$ cat config.mk
export PLATFORM = ihp-sg13g2
export DESIGN_NAME = instruction_trace_buffer
export DESIGN_NICKNAME = d
export VERILOG_FILES = /design/src/rtl/instruction_trace_buffer.sv
export SDC_FILE = /design/constraint.sdc
export NUM_CORES = 1
export LEC_CHECK = 0
export ABC_AREA = 0
export BUFFER_PORTS_ARGS = -buffer_cell sg13g2_buf_2
export CAP_MARGIN = 20
export CORE_UTILIZATION = 50
export CTS_CLUSTER_DIAMETER = 80
export DETAILED_ROUTE_END_ITERATION = 7
export PLACE_DENSITY = 0.79
export SKIP_CTS_REPAIR_TIMING = 1
export SYNTH_ARGS = -nofsm -noshare
export SYNTH_HDL_FRONTEND = slang
export SYNTH_SLANG_ARGS = --single-unit
$ cat constraint.sdc
create_clock -name clk -period 4.5 [get_ports clk]
set_input_delay 0.675 -clock clk [delete_from_list [all_inputs] [get_ports clk]]
set_output_delay 0.675 -clock clk [all_outputs]
set_load 0.02 [all_outputs]
$ cat src/rtl/instruction_trace_buffer.sv
// Instruction trace capture: tags each fetched instruction with its cycle index inside a
// bounded window and queues it in a FWFT FIFO. Define TRACE_ZERO_FILTER_EN to skip all-zero words.
module instruction_trace_buffer #(
    parameter int DATA_WIDTH  = 32,
    parameter int DEPTH       = 16,
    parameter int MAX_CYCLES  = 1000,
    parameter int CYCLE_WIDTH = 32
) (
    input  logic                         clk,
    input  logic                         reset,
    input  logic                         inValid,
    input  logic [DATA_WIDTH-1:0]        instruction,
    input  logic                         outReady,
    output logic                         outValid,
    output logic [DATA_WIDTH-1:0]        outInstruction,
    output logic [CYCLE_WIDTH-1:0]       outCycle,
    output logic [$clog2(DEPTH):0]       count,
    output logic                         full,
    output logic                         done,
    output logic [15:0]                  dropCount
);

    localparam int PTR_W   = $clog2(DEPTH);
    localparam int ENTRY_W = CYCLE_WIDTH + DATA_WIDTH;
    localparam logic [CYCLE_WIDTH-1:0] MAX_TAG   = CYCLE_WIDTH'(MAX_CYCLES);
    localparam logic [CYCLE_WIDTH-1:0] CYC_ONE   = {{(CYCLE_WIDTH-1){1'b0}}, 1'b1};
    localparam logic [PTR_W:0]         DEPTH_CNT = (PTR_W+1)'(DEPTH);
    localparam logic [PTR_W:0]         CNT_ONE   = {{PTR_W{1'b0}}, 1'b1};
    localparam logic [PTR_W:0]         CNT_ZERO  = {(PTR_W+1){1'b0}};
    localparam logic [PTR_W-1:0]       PTR_ONE   = {{(PTR_W-1){1'b0}}, 1'b1};

    logic [CYCLE_WIDTH-1:0] cyc_r;
    logic [PTR_W:0]         cnt_r;
    logic [PTR_W-1:0]       wr_ptr_r;
    logic [PTR_W-1:0]       rd_ptr_r;
    logic [15:0]            drop_r;
    logic                   valid_r;
    logic                   full_r;
    logic                   done_r;
    logic [ENTRY_W-1:0]     head_r;
    logic [ENTRY_W-1:0]     mem_r [DEPTH];

    logic                   filter_pass_s;
    logic                   capture_s;
    logic                   pop_s;
    logic                   push_s;
    logic                   drop_s;
    logic [PTR_W-1:0]       rd_next_s;
    logic [PTR_W:0]         cnt_next_s;
    logic [CYCLE_WIDTH-1:0] cyc_next_s;
    logic [ENTRY_W-1:0]     entry_s;
    logic [ENTRY_W-1:0]     head_next_s;

    // Optional suppression of idle-fetch bubbles before they reach the FIFO.
    always_comb begin
`ifdef TRACE_ZERO_FILTER_EN
        filter_pass_s = (instruction != {DATA_WIDTH{1'b0}});
`else
        filter_pass_s = 1'b1;
`endif
    end

    // Handshake decode; a full FIFO still accepts a push when the head leaves the same cycle.
    always_comb begin
        capture_s = inValid && !done_r && filter_pass_s;
        pop_s     = valid_r && outReady;
        push_s    = capture_s && (!full_r || pop_s);
        drop_s    = capture_s && full_r && !pop_s;
        entry_s   = {cyc_r, instruction};
        if (pop_s) begin
            rd_next_s = rd_ptr_r + PTR_ONE;
        end else begin
            rd_next_s = rd_ptr_r;
        end
        if (cyc_r < MAX_TAG) begin
            cyc_next_s = cyc_r + CYC_ONE;
        end else begin
            cyc_next_s = cyc_r;
        end
    end

    // Occupancy update from the push/pop pair.
    always_comb begin
        case ({push_s, pop_s})
            2'b10:   cnt_next_s = cnt_r + CNT_ONE;
            2'b01:   cnt_next_s = cnt_r - CNT_ONE;
            default: cnt_next_s = cnt_r;
        endcase
    end

    // Next head: the word being written when it lands in an otherwise empty FIFO, else storage.
    always_comb begin
        if (cnt_next_s == CNT_ZERO) begin
            head_next_s = head_r;
        end else if (push_s && (rd_next_s == wr_ptr_r)) begin
            head_next_s = entry_s;
        end else begin
            head_next_s = mem_r[rd_next_s];
        end
    end

    // Entry storage, written at the tail.
    always_ff @(posedge clk) begin
        if (push_s) begin
            mem_r[wr_ptr_r] <= entry_s;
        end
    end

    // Control state, counters and registered outputs.
    always_ff @(posedge clk) begin
        if (reset) begin
            cyc_r    <= {CYCLE_WIDTH{1'b0}};
            cnt_r    <= CNT_ZERO;
            wr_ptr_r <= {PTR_W{1'b0}};
            rd_ptr_r <= {PTR_W{1'b0}};
            drop_r   <= 16'h0000;
            valid_r  <= 1'b0;
            full_r   <= 1'b0;
            done_r   <= 1'b0;
            head_r   <= {ENTRY_W{1'b0}};
        end else begin
            cyc_r    <= cyc_next_s;
            cnt_r    <= cnt_next_s;
            rd_ptr_r <= rd_next_s;
            valid_r  <= (cnt_next_s != CNT_ZERO);
            full_r   <= (cnt_next_s == DEPTH_CNT);
            done_r   <= (cyc_next_s == MAX_TAG);
            head_r   <= head_next_s;
            if (push_s) begin
                wr_ptr_r <= wr_ptr_r + PTR_ONE;
            end
            if (drop_s && (drop_r != 16'hFFFF)) begin
                drop_r <= drop_r + 16'h0001;
            end
        end
    end

    assign outValid       = valid_r;
    assign outInstruction = head_r[DATA_WIDTH-1:0];
    assign outCycle       = head_r[ENTRY_W-1:DATA_WIDTH];
    assign count          = cnt_r;
    assign full           = full_r;
    assign done           = done_r;
    assign dropCount      = drop_r;

endmodule

==> results of run 1 <==
sequential cells by signal, summed over array words and instances (netlist names):
register	cells
count	5
done	1
rd_ptr_r	4
full	1
outValid	1
dropCount	16
cyc_r	10
wr_ptr_r	4
head_r	46
mem_r	672
worst reg2reg max path, stage by stage (launching register included):
cell	delay, ns
sg13g2_dfrbpq_1	0.27
sg13g2_buf_1	0.25
sg13g2_nand2_1	0.43
sg13g2_a21oi_2	0.24
sg13g2_nand3_1	0.22
sg13g2_nor2b_1	0.55
sg13g2_buf_2	0.34
sg13g2_buf_1	0.28
sg13g2_mux2_1	0.22
stage by stage:
stage	worst slack (ns)	total power, mW	hold slack (ns)
6_report	1.59	17.3	0.273
3_5_place_dp	1.45	11.7	0.272
4_1_cts	1.66	17.3	0.279
3_3_place_gp	1.51	11.7	0.262
2_1_floorplan	2.53	11.2	0.280
5_1_grt	1.42	17.7	0.298
metal layers:
layer / global-route usage (%) / part of all wire (%)
Metal5: 0.0124 / 0.089
Metal4: 0.280 / 4.2
Metal3: 18.0 / 45
Metal2: 26.3 / 51
worst max path at each step:
stage                  start           end  slack (ns)  cells past startpoint
finish              outValid  mem_r[5][24]        1.59                      8
global route        outValid   mem_r[5][9]        1.42                      8
CTS                 outValid  mem_r[5][12]        1.66                      8
detailed placement  outReady  mem_r[5][24]        1.45                      8
global placement    outReady  mem_r[5][24]        1.51                      8
floorplan           outReady    head_r[34]        2.53                     12
power by group through the flow:
stage | Sequential (mW) | Clock [mW] | Combinational, mW
6_report | 10.0 | 5.60 | 1.64
5_1_grt | 10.1 | 5.83 | 1.78
4_1_cts | 10.0 | 5.60 | 1.62
3_5_place_dp | 10.1 | 0 | 1.61
3_3_place_gp | 10.1 | 0 | 1.59
2_1_floorplan | 10.1 | 0 | 1.18
cells by family after synthesis:
family          after synthesis  share of synthesized area, %
xor+xnor                     41                         0.869
mux                         850                          23.9
flops                       760                          54.3
compound gates              455                          6.85
buf+inv                     420                          5.78
other cells                   1                        0.0106
simple gates                664                          8.22
placed cells by master, fill, tap and decap left out, types with 9 or more instances in the layout:
cell type and instances:
sg13g2_nand2_1 116, sg13g2_o21ai_1 236, sg13g2_buf_16 113, sg13g2_xor2_1 18, sg13g2_nand4_1 9, sg13g2_nor2b_1 59
sg13g2_dfrbpq_1 760, sg13g2_nand3_1 55, sg13g2_buf_2 136, sg13g2_a21o_1 12, sg13g2_a22oi_1 39, sg13g2_tiehi 760
sg13g2_inv_1 40, sg13g2_or2_1 10, sg13g2_nand2b_1 61, sg13g2_mux2_1 801, sg13g2_buf_1 378, sg13g2_nor4_1 12
sg13g2_nor2_1 187, sg13g2_a221oi_1 82, sg13g2_and2_1 52, sg13g2_mux4_1 49, sg13g2_xnor2_1 23, sg13g2_and4_1 9
sg13g2_nor3_1 75, sg13g2_a21oi_1 85
area by class of cell:
type | count | area (sq um) | share of cell area, %
tie | 760 | 5520 | 6.95
clock buffer | 113 | 5130 | 6.45
timing repair buffer | 515 | 3990 | 5.03
inverter | 40 | 218 | 0.274
sequential | 760 | 37200 | 46.9
multi-input combinational | 2010 | 27300 | 34.4
==> impl_metrics.toml, run 1 <==
[drt]
vias = 26400
route.metal4.wl_mm = 5.89
antenna_left = 0
first_iter_violations = 1758
vias_per_cell = 6.29
drt_first_pass_iters = 5
metal3WireLength_mm = 63.6
routedLengthmetal2_mm = 71.2
routed_wire_length_per_instance_um = 33.6
detail_route.drc_violations = 0
route.final.wire_length_mm = 141

[floorplanning]
io_pins = 124
rows = 97
chipWidth_um = 405
core_area_sq_um = 136000
height_of_the_die_um = 405
tapcells_inserted = 0
fp.dieArea_sq_um = 164000
initial_utilization_pct = 50.6

[power_and_ir_drop]
cellInternalPower_mw = 14.2
vdd.ir_drop.worst_mv = 5.72
share_comb_of_total_power_pct = 9.5
share_clk_of_total_power_pct = 32.4
power_density_nw_per_um2 = 218
total_switching_power_mw = 3.09
leakagePower_nw = 4040
power_frac_seq_pct = 58.1
swShare_pct = 17.9

[timing]
finalHoldViolations = 0
worst_clock_skew_ns = 0.0106
max_slew.worst_pin.slew_ns = 0.883
timing.slew.headroom_pct = 64.8
post_route_fraction_of_the_period_consumed_by_the_critical_path_pct = 64.6
fmax_mhz = 344
fanout_violations = 1
report.final.slew_viol_count = 0
min_period_ns = 2.91
rsz0062_at_grt = "no"
final_count_of_negative_setup_slack_endpoints = 0
tns_ns = 0

[logic_synthesis]
synthCells = 3191
netlist_top_cells_area = "sg13g2_dfrbpq_1 (54%), sg13g2_mux2_1 (21%), sg13g2_o21ai_1 (3.1%), sg13g2_mux4_1 (2.7%), sg13g2_nor2_1 (2.0%)"
syn_area_sq_um = 68500
synth_top_cell_area_share_pct = 54.3
synth_flop_cell = "sg13g2_dfrbpq_1"
synth.ff_latch_count = 760
synth_common_cells = "sg13g2_mux2_1 (801), sg13g2_dfrbpq_1 (760), sg13g2_o21ai_1 (236)"
syn_area_per_cell_sq_um = 21.5
cell_type_with_the_largest_total_area_after_synthesis = "sg13g2_dfrbpq_1"
post_synth_num_cell_types = 39
synth_seq_area_share_pct = 54.3
yosys_warnings = 1
synth.most_common_cell = "sg13g2_mux2_1"

[clock_tree]
cts_max_level = 4
worstSkewPairLatency_ns = 0.36
cts.sinks = 760
cts_buffers = 112
tritoncts_clock_tree = "built"
clk_transition_reported_paths_ns = 0.03
cts_root_buffer = "sg13g2_buf_16"
max-clock-path-buffers = 3

[worst_setup_path]
regToRegSetupSlack_ns = 1.59
r2r-end = "mem_r[5][24]"
timing_worst_setup_path_type = "flip-flop to flip-flop"
cp-end-kind = "flip-flop"
timing.critical_path.buf_inv = 3
cp_data_arrival_time_ns = 3.14
crit_path_frequent_cell = "sg13g2_buf_1"
rr_startpoint = "outValid"
cp-start-kind = "flip-flop"
cp_slowest_stage_delay_ns = 0.54
worst_path_dominant_cell_family = "simple AND/OR/NAND/NOR gates"
timing.reg2reg.worst_path_depth = 8
cp_cell_sequence = "buf_1 -> nand2_1 -> a21oi_2 -> nand3_1 -> nor2b_1 -> buf_2 -> buf_1 -> mux2_1"
worst-path-max-fanout = 8
required_ns = 4.73
critPathSlowestCell = "sg13g2_nor2b_1"

[global_route]
grt_pass1_wl_mm = 209
grt_max_degree = 17
grt_pass1_vias = 26800
antenna_found_initial = 0
grt_util_all_layers_pct = 11.0
leftover_overflow_at_the_end_of_global_routing = 0

[final_layout]
final-instance-count-excl-fill = 4198
post-route-cell-area_sq_um = 79400
diodes_inserted = 0
layout.core_utilization_pct = 58.6
finalNetCount = 4235
drive_above_1_share_pct = 6.15
flow.area_growth_from_synthesis_pct = 15.9
fillCellCount = 6574

[placed_design]
port-buffer-count = 123
dpl.hpwl_mm = 107
dp_cells = 4085
globalplace.congestion = 0.488
placedInstanceArea_sq_um = 74300

[worst_hold_path]
hold_class = "flip-flop to flip-flop"
min_path_cells = 1
hold_start = "head_r[54]"
endpoint_of_the_worst_hold_path = "head_r[54]"

[status]
run_status = "finished with violations"
violations = "max-fanout violations"

[job]
max_cap_viol_count = 0
(Power assumes the default switching activity.)
==> inputs of run 2 (changes only) <==
--- a/config.mk
+++ b/config.mk
@@ -5,7 +5,7 @@
 export SDC_FILE = /design/constraint.sdc
 export NUM_CORES = 1
 export LEC_CHECK = 0
-export ABC_AREA = 0
+export ABC_AREA = 1
 export BUFFER_PORTS_ARGS = -buffer_cell sg13g2_buf_2
 export CAP_MARGIN = 20
 export CORE_UTILIZATION = 50
==> constraint.sdc (replaced) <==
create_clock -name clk -period 2.7 [get_ports clk]
set_input_delay 0.405 -clock clk [delete_from_list [all_inputs] [get_ports clk]]
set_output_delay 0.405 -clock clk [all_outputs]
set_load 0.02 [all_outputs]
==> run 2 against run 1 <==
Effect of this change: the flow still finishes with violations (max-fanout violations); sequential power increased by 67%; register-to-register slack got worse by 1.2 ns; setup slack got worse by 1.2 ns; utilization increased by 1.7 points; synthesized cell count increased by 39%; critical path type unchanged; largest power group unchanged.
==> impl_metrics.toml, run 2 <==
[logic_synthesis]
synth.ff_latch_count = 760
synth.most_common_cell = "sg13g2_nand2_1"
yosys_warnings = 1
synthSimpleGateAreaFrac_pct = 29.2
synthCells = 4428
synth_compound_area_share_pct = 9.99
synth.area.mux_share_pct = 0
netlist_top_cells_area = "sg13g2_dfrbpq_1 (54%), sg13g2_nand2_1 (9.5%), sg13g2_o21ai_1 (9.1%), sg13g2_nand3_1 (7.9%), sg13g2_nand2b_1 (6.8%)"
synth_top_cell_area_share_pct = 54.2
syn_area_per_cell_sq_um = 15.5
synth_flop_cell = "sg13g2_dfrbpq_1"
synth_seq_area_share_pct = 54.2
synth_common_cells = "sg13g2_nand2_1 (895), sg13g2_dfrbpq_1 (760), sg13g2_o21ai_1 (687)"
main_combinational_cell_family_by_area_after_synthesis = "simple AND/OR/NAND/NOR gates"
post_synth_num_cell_types = 29
cell_type_with_the_largest_total_area_after_synthesis = "sg13g2_dfrbpq_1"
synth_xor_xnor_area_share_pct = 0.380
syn_area_sq_um = 68700

[final_layout]
final-instance-count-excl-fill = 5628
mostFrequentLayoutCell = "sg13g2_nand2_1"
layout_common_cells = "sg13g2_nand2_1 (895), sg13g2_dfrbpq_1 (760), sg13g2_tiehi (760)"
regMostFlops = "mem_r"
flow.area_growth_from_synthesis_pct = 19.0
post-route-cell-area_sq_um = 81800
diodes_inserted = 0
largest_register_ffs = 672
drive_above_1_share_pct = 6.36
finalNetCount = 5665

[clock_tree]
cts.sinks = 760
clk_transition_reported_paths_ns = 0.02
tritoncts_clock_tree = "built"
cts_buffers = 112
max-clock-path-buffers = 3
worstSkewPairLatency_ns = 0.35
cts_root_buffer = "sg13g2_buf_16"
cts_max_level = 4

[power_and_ir_drop]
power_density_nw_per_um2 = 351
vdd.ir_drop.worst_mv = 13.5
leakagePower_nw = 3830
total_power_mw = 28.7

[drt]
detail_route.drc_violations = 0
antenna_left = 0
route.final.wire_length_mm = 151
drt_first_pass_iters = 5
vias_per_cell = 5.93
vias = 33400
routed_wire_length_per_instance_um = 26.8
first_iter_violations = 2401

[worst_setup_path]
timing_worst_setup_path_type = "flip-flop to flip-flop"
cp_data_arrival_time_ns = 2.55
cp-end-kind = "flip-flop"
worst-path-max-fanout = 8
r2r-end = "head_r[19]"
timing.reg2reg.worst_path_depth = 18
cp-startpoint = "outValid"
crit_path_frequent_cell = "sg13g2_buf_1"
number_of_logic_stages_on_the_critical_path_including_buffering = 18
critical_path.endpoint = "head_r[19]"
critPathSlowestCell = "sg13g2_buf_1"
timing.critical_path.buf_inv = 5
cp-start-kind = "flip-flop"
rr_startpoint = "outValid"
cp_cell_sequence = "nand2_2 -> nor2b_2 -> nand2_1 -> buf_1 -> nand2_2 -> buf_1 -> buf_1 -> buf_1 -> buf_1 -> nand2b_1 -> nand3_1 -> nand3_1 -> nand3_1 -> nand2_1 -> nor2_1 -> nor2_1 -> nand2_1 -> nand2_1"
cp_slowest_stage_delay_ns = 0.26
regToRegSetupSlack_ns = 0.38
required_ns = 2.93
worst_path_dominant_cell_family = "buffers and inverters"

[timing]
rsz0062_at_grt = "no"
finalHoldViolations = 0
timing.slew.headroom_pct = 82.4
fanout_violations = 1
report.final.slew_viol_count = 0
tns_ns = 0
worst_clock_skew_ns = 0.00688
post_route_fraction_of_the_period_consumed_by_the_critical_path_pct = 86.0
final_count_of_negative_setup_slack_endpoints = 0
min_period_ns = 2.32
fmax_mhz = 431
max_slew.worst_pin.slew_ns = 0.440

[floorplanning]
core_area_sq_um = 136000
io_pins = 124
chipWidth_um = 406
height_of_the_die_um = 406
fp.dieArea_sq_um = 165000
initial_utilization_pct = 50.6
rows = 97
tapcells_inserted = 0

[global_route]
grt_util_all_layers_pct = 11.7
grt_pass1_vias = 32500
leftover_overflow_at_the_end_of_global_routing = 0
grt_pass1_wl_mm = 231
grt_max_degree = 17
antenna_found_initial = 1

[job]
max_cap_viol_count = 0

[status]
violations = "max-fanout violations"
run_status = "finished with violations"

[placed_design]
placedInstanceArea_sq_um = 76700
dp_cells = 5515
port-buffer-count = 123
dpl.hpwl_mm = 114
globalplace.congestion = 0.461

[worst_hold_path]
hold_class = "input pin to flip-flop"
run 2: cell types whose count changed after synthesis, moves of 66 or more:
cell and change:
sg13g2_mux2_1 -801, sg13g2_nand2_1 +779, sg13g2_nand3_1 +547, sg13g2_nand2b_1 +454, sg13g2_o21ai_1 +451, sg13g2_nand3b_1 +111
sg13g2_buf_1 +109, sg13g2_a221oi_1 -82, sg13g2_inv_1 +67, sg13g2_nor3_1 -66
run 2: area by class of cell:
type	instances	area, sq um
Sequential cell	760	37200
Fill cell	7018	53900
Multi-Input combinational cell	3136	27200
Clock buffer	113	5130
Tie cell	760	5520
Timing Repair Buffer	744	6130
Inverter	115	644
run 2: per-layer routing:
metal   share of wire [%]  up-vias  track usage, %  wire, um
Metal5               0.15        -               0       224
Metal2                 50    15300            28.6     75700
Metal1                  -    16800               -         -
Metal3                 44     1229            18.8     67000
Metal4                5.5       26           0.335      8240
run 2: worst min path at each step:
stage / startpoint / cells past startpoint / endpoint
5_1_grt: instruction[19] / 3 / mem_r[15][19]
4_1_cts: instruction[19] / 3 / mem_r[15][19]
2_1_floorplan: mem_r[10][0] / 2 / mem_r[10][0]
3_3_place_gp: head_r[54] / 1 / head_r[54]
3_5_place_dp: mem_r[2][2] / 2 / mem_r[2][2]
6_report: instruction[15] / 3 / mem_r[15][15]
run 2: kinds of logic (layout without fill, tap and decap cells):
family / after synthesis / count (layout)
xor gates and xnor gates: 18 / 18
AOI/OAI and AO/OA: 752 / 752
DFF: 760 / 760
and+or+nand+nor: 2366 / 2366
buffers and inverters: 531 / 972
other: 1 / 760
run 2: where the power goes:
| part | internal (mW) | total [mW] | switching, mW |
|---|---|---|---|
| combinational | 1.02 | 2.70 | 1.68 |
| clock | 6.07 | 9.39 | 3.31 |
| sequential | 16.3 | 16.7 | 0.320 |
| total | 23.4 | 28.7 | 5.32 |
run 2: worst reg2reg max path, stage by stage (launching register included):
cell and delay [ns]:
sg13g2_dfrbpq_1 0.19, sg13g2_nand2_2 0.15, sg13g2_nor2b_2 0.10, sg13g2_nand2_1 0.08, sg13g2_buf_1 0.16, sg13g2_nand2_2 0.15, sg13g2_buf_1 0.25, sg13g2_buf_1 0.27
sg13g2_buf_1 0.18, sg13g2_buf_1 0.16, sg13g2_nand2b_1 0.08, sg13g2_nand3_1 0.06, sg13g2_nand3_1 0.08, sg13g2_nand3_1 0.06, sg13g2_nand2_1 0.05, sg13g2_nor2_1 0.06
sg13g2_nor2_1 0.04, sg13g2_nand2_1 0.04, sg13g2_nand2_1 0.05
run 2: metrics by stage:
stage,hold slack [ns],setup WS (ns),utilization [%]
floorplan,0.266,0.991,-
global placement,0.273,0.180,56.5
detailed placement,0.278,0.143,56.5
CTS,0.167,0.392,60.3
global route,0.161,0.171,60.3
finish,0.241,0.379,60.3
==> inputs of run 3 (changes only) <==
--- a/config.mk
+++ b/config.mk
@@ -12,6 +12,7 @@
 export CTS_CLUSTER_DIAMETER = 80
 export DETAILED_ROUTE_END_ITERATION = 7
 export PLACE_DENSITY = 0.79
+export RECOVER_POWER = 50
 export SKIP_CTS_REPAIR_TIMING = 1
 export SYNTH_ARGS = -nofsm -noshare
 export SYNTH_HDL_FRONTEND = slang
==> run 3 against run 2 <==
Effect of this change: die area unchanged; utilization down 0.25 points; via count down 0.14%; largest power group unchanged; combinational power down 1%; the flow still finishes with violations (max-fanout violations); first-iteration DRC count down 3.5%.
==> impl_metrics.toml, run 3 (synthesis gave the netlist of run 2 again) <==
[drt]
vias = 33300
drt_first_pass_iters = 5
routed_wire_length_per_instance_um = 26.8
first_iter_violations = 2317
antenna_left = 0
detail_route.drc_violations = 0
route.final.wire_length_mm = 151
vias_per_cell = 5.92

[worst_setup_path]
timing_worst_setup_path_type = "flip-flop to flip-flop"
r2r-end = "dropCount[3]"
critPathSlowestCell = "sg13g2_nor3_1"
worst_path_dominant_cell_family = "simple AND/OR/NAND/NOR gates"
worst-path-max-fanout = 8
cp-start-kind = "flip-flop"
cp_cell_sequence = "nand3_1 -> nor3_1 -> nand2_2 -> nor2b_1 -> nand2_1 -> nor3_1 -> nand3_1 -> nor2_1 -> nand2_1 -> nand2_1 -> buf_1 -> nand2_1 -> a21oi_2"
cp-end-kind = "flip-flop"
cp_data_arrival_time_ns = 2.62
timing.reg2reg.worst_path_depth = 13
regToRegSetupSlack_ns = 0.30
required_ns = 2.92
timing.critical_path.buf_inv = 1
rr_startpoint = "dropCount[1]"
cp_slowest_stage_delay_ns = 0.26
crit_path_frequent_cell = "sg13g2_nand2_1"

[floorplanning]
chipWidth_um = 406
core_area_sq_um = 136000
rows = 97
height_of_the_die_um = 406
fp.dieArea_sq_um = 165000
initial_utilization_pct = 50.6
io_pins = 124
tapcells_inserted = 0

[power_and_ir_drop]
leakagePower_nw = 3830
vdd.ir_drop.worst_mv = 13.5
power_density_nw_per_um2 = 352

[final_layout]
mostFrequentLayoutCell = "sg13g2_nand2_1"
finalNetCount = 5665
diodes_inserted = 0
flow.area_growth_from_synthesis_pct = 18.6
regMostFlops = "mem_r"
layout_common_cells = "sg13g2_nand2_1 (902), sg13g2_dfrbpq_1 (760), sg13g2_tiehi (760)"
drive_above_1_share_pct = 4.12
largest_register_ffs = 672

[timing]
min_period_ns = 2.40
finalHoldViolations = 0
worst_hold_slack_ns = 0.241
fanout_violations = 1
post_route_fraction_of_the_period_consumed_by_the_critical_path_pct = 88.9
max_slew.worst_pin.slew_ns = 0.480
timing.slew.headroom_pct = 80.9
fmax_mhz = 417
final_count_of_negative_setup_slack_endpoints = 0
tns_ns = 0
report.final.slew_viol_count = 0
worst_clock_skew_ns = 0.00666
rsz0062_at_grt = "no"

[clock_tree]
cts_max_level = 4
cts_root_buffer = "sg13g2_buf_16"
tritoncts_clock_tree = "built"
worstSkewPairLatency_ns = 0.35
cts_buffers = 112
clk_transition_reported_paths_ns = 0.03
max-clock-path-buffers = 3
cts.sinks = 760

[global_route]
antenna_found_initial = 1
grt_max_degree = 17
grt_pass1_vias = 32500
leftover_overflow_at_the_end_of_global_routing = 0
grt_util_all_layers_pct = 11.7
grt_pass1_wl_mm = 231

[status]
run_status = "finished with violations"
violations = "max-fanout violations"

[placed_design]
dpl.hpwl_mm = 114
globalplace.congestion = 0.461
port-buffer-count = 123

[worst_hold_path]
min_path_cells = 3
hold_class = "input pin to flip-flop"
endpoint_of_the_worst_hold_path = "mem_r[15][15]"
hold_start = "instruction[15]"

[job]
max_cap_viol_count = 0
## run 3: layer usage
metal   up-vias  GRT usage [%]  wire length (um)
Metal3     1210           18.8             66800
Metal5        -              0               235
Metal4       31          0.335              8410
Metal1    16800              -                 -
Metal2    15300           28.6             75500
## run 3: how the worst max path moves through the flow
stage | cells after the start | end | slack (ns) | from
2_1_floorplan | 15 | head_r[20] | 0.99 | outReady
3_3_place_gp | 14 | head_r[7] | 0.18 | outReady
3_5_place_dp | 14 | head_r[40] | 0.14 | outReady
4_1_cts | 13 | head_r[40] | 0.39 | outValid
5_1_grt | 18 | head_r[8] | 0.12 | outValid
6_report | 13 | dropCount[3] | 0.30 | dropCount[1]
## run 3: final cells by class
type                    count  area (sq um)
clock buffers             113          5130
fillers                  7098         54200
tie cells                 760          5520
flip-flops and latches    760         37200
repair buffers            744          5870
inverters                 115           639
multi-input cells        3136         27100
## run 3: report_power, final
part	switching [mW]	internal [mW]
logic	1.68	0.981
clock network	3.31	6.07
registers	0.317	16.3
total	5.31	23.4
## run 3: worst reg2reg max path, stage delays in order (launching register included)
cell and delay (ns):
sg13g2_dfrbpq_1 0.23, sg13g2_nand3_1 0.20, sg13g2_nor3_1 0.26, sg13g2_nand2_2 0.09, sg13g2_nor2b_1 0.10, sg13g2_nand2_1 0.12, sg13g2_nor3_1 0.23, sg13g2_nand3_1 0.16
sg13g2_nor2_1 0.11, sg13g2_nand2_1 0.21, sg13g2_nand2_1 0.16, sg13g2_buf_1 0.21, sg13g2_nand2_1 0.12, sg13g2_a21oi_2 0.08
## run 3: through the flow
| step | cells | setup slack (ns) | utilization [%] | cell area (sq um) | power [mW] |
|---|---|---|---|---|---|
| after detailed placement | 5515 | 0.143 | 56.5 | 76700 | 19.4 |
| after global placement | 5515 | 0.180 | 56.5 | 76700 | 19.3 |
| after global routing | 5628 | 0.117 | 60.0 | 81500 | 29.4 |
| after floorplan | 5187 | 0.991 | - | 74200 | 18.5 |
| final | 5628 | 0.300 | 60.0 | 81500 | 28.7 |
| after CTS | 5628 | 0.392 | 60.3 | 81800 | 28.7 |
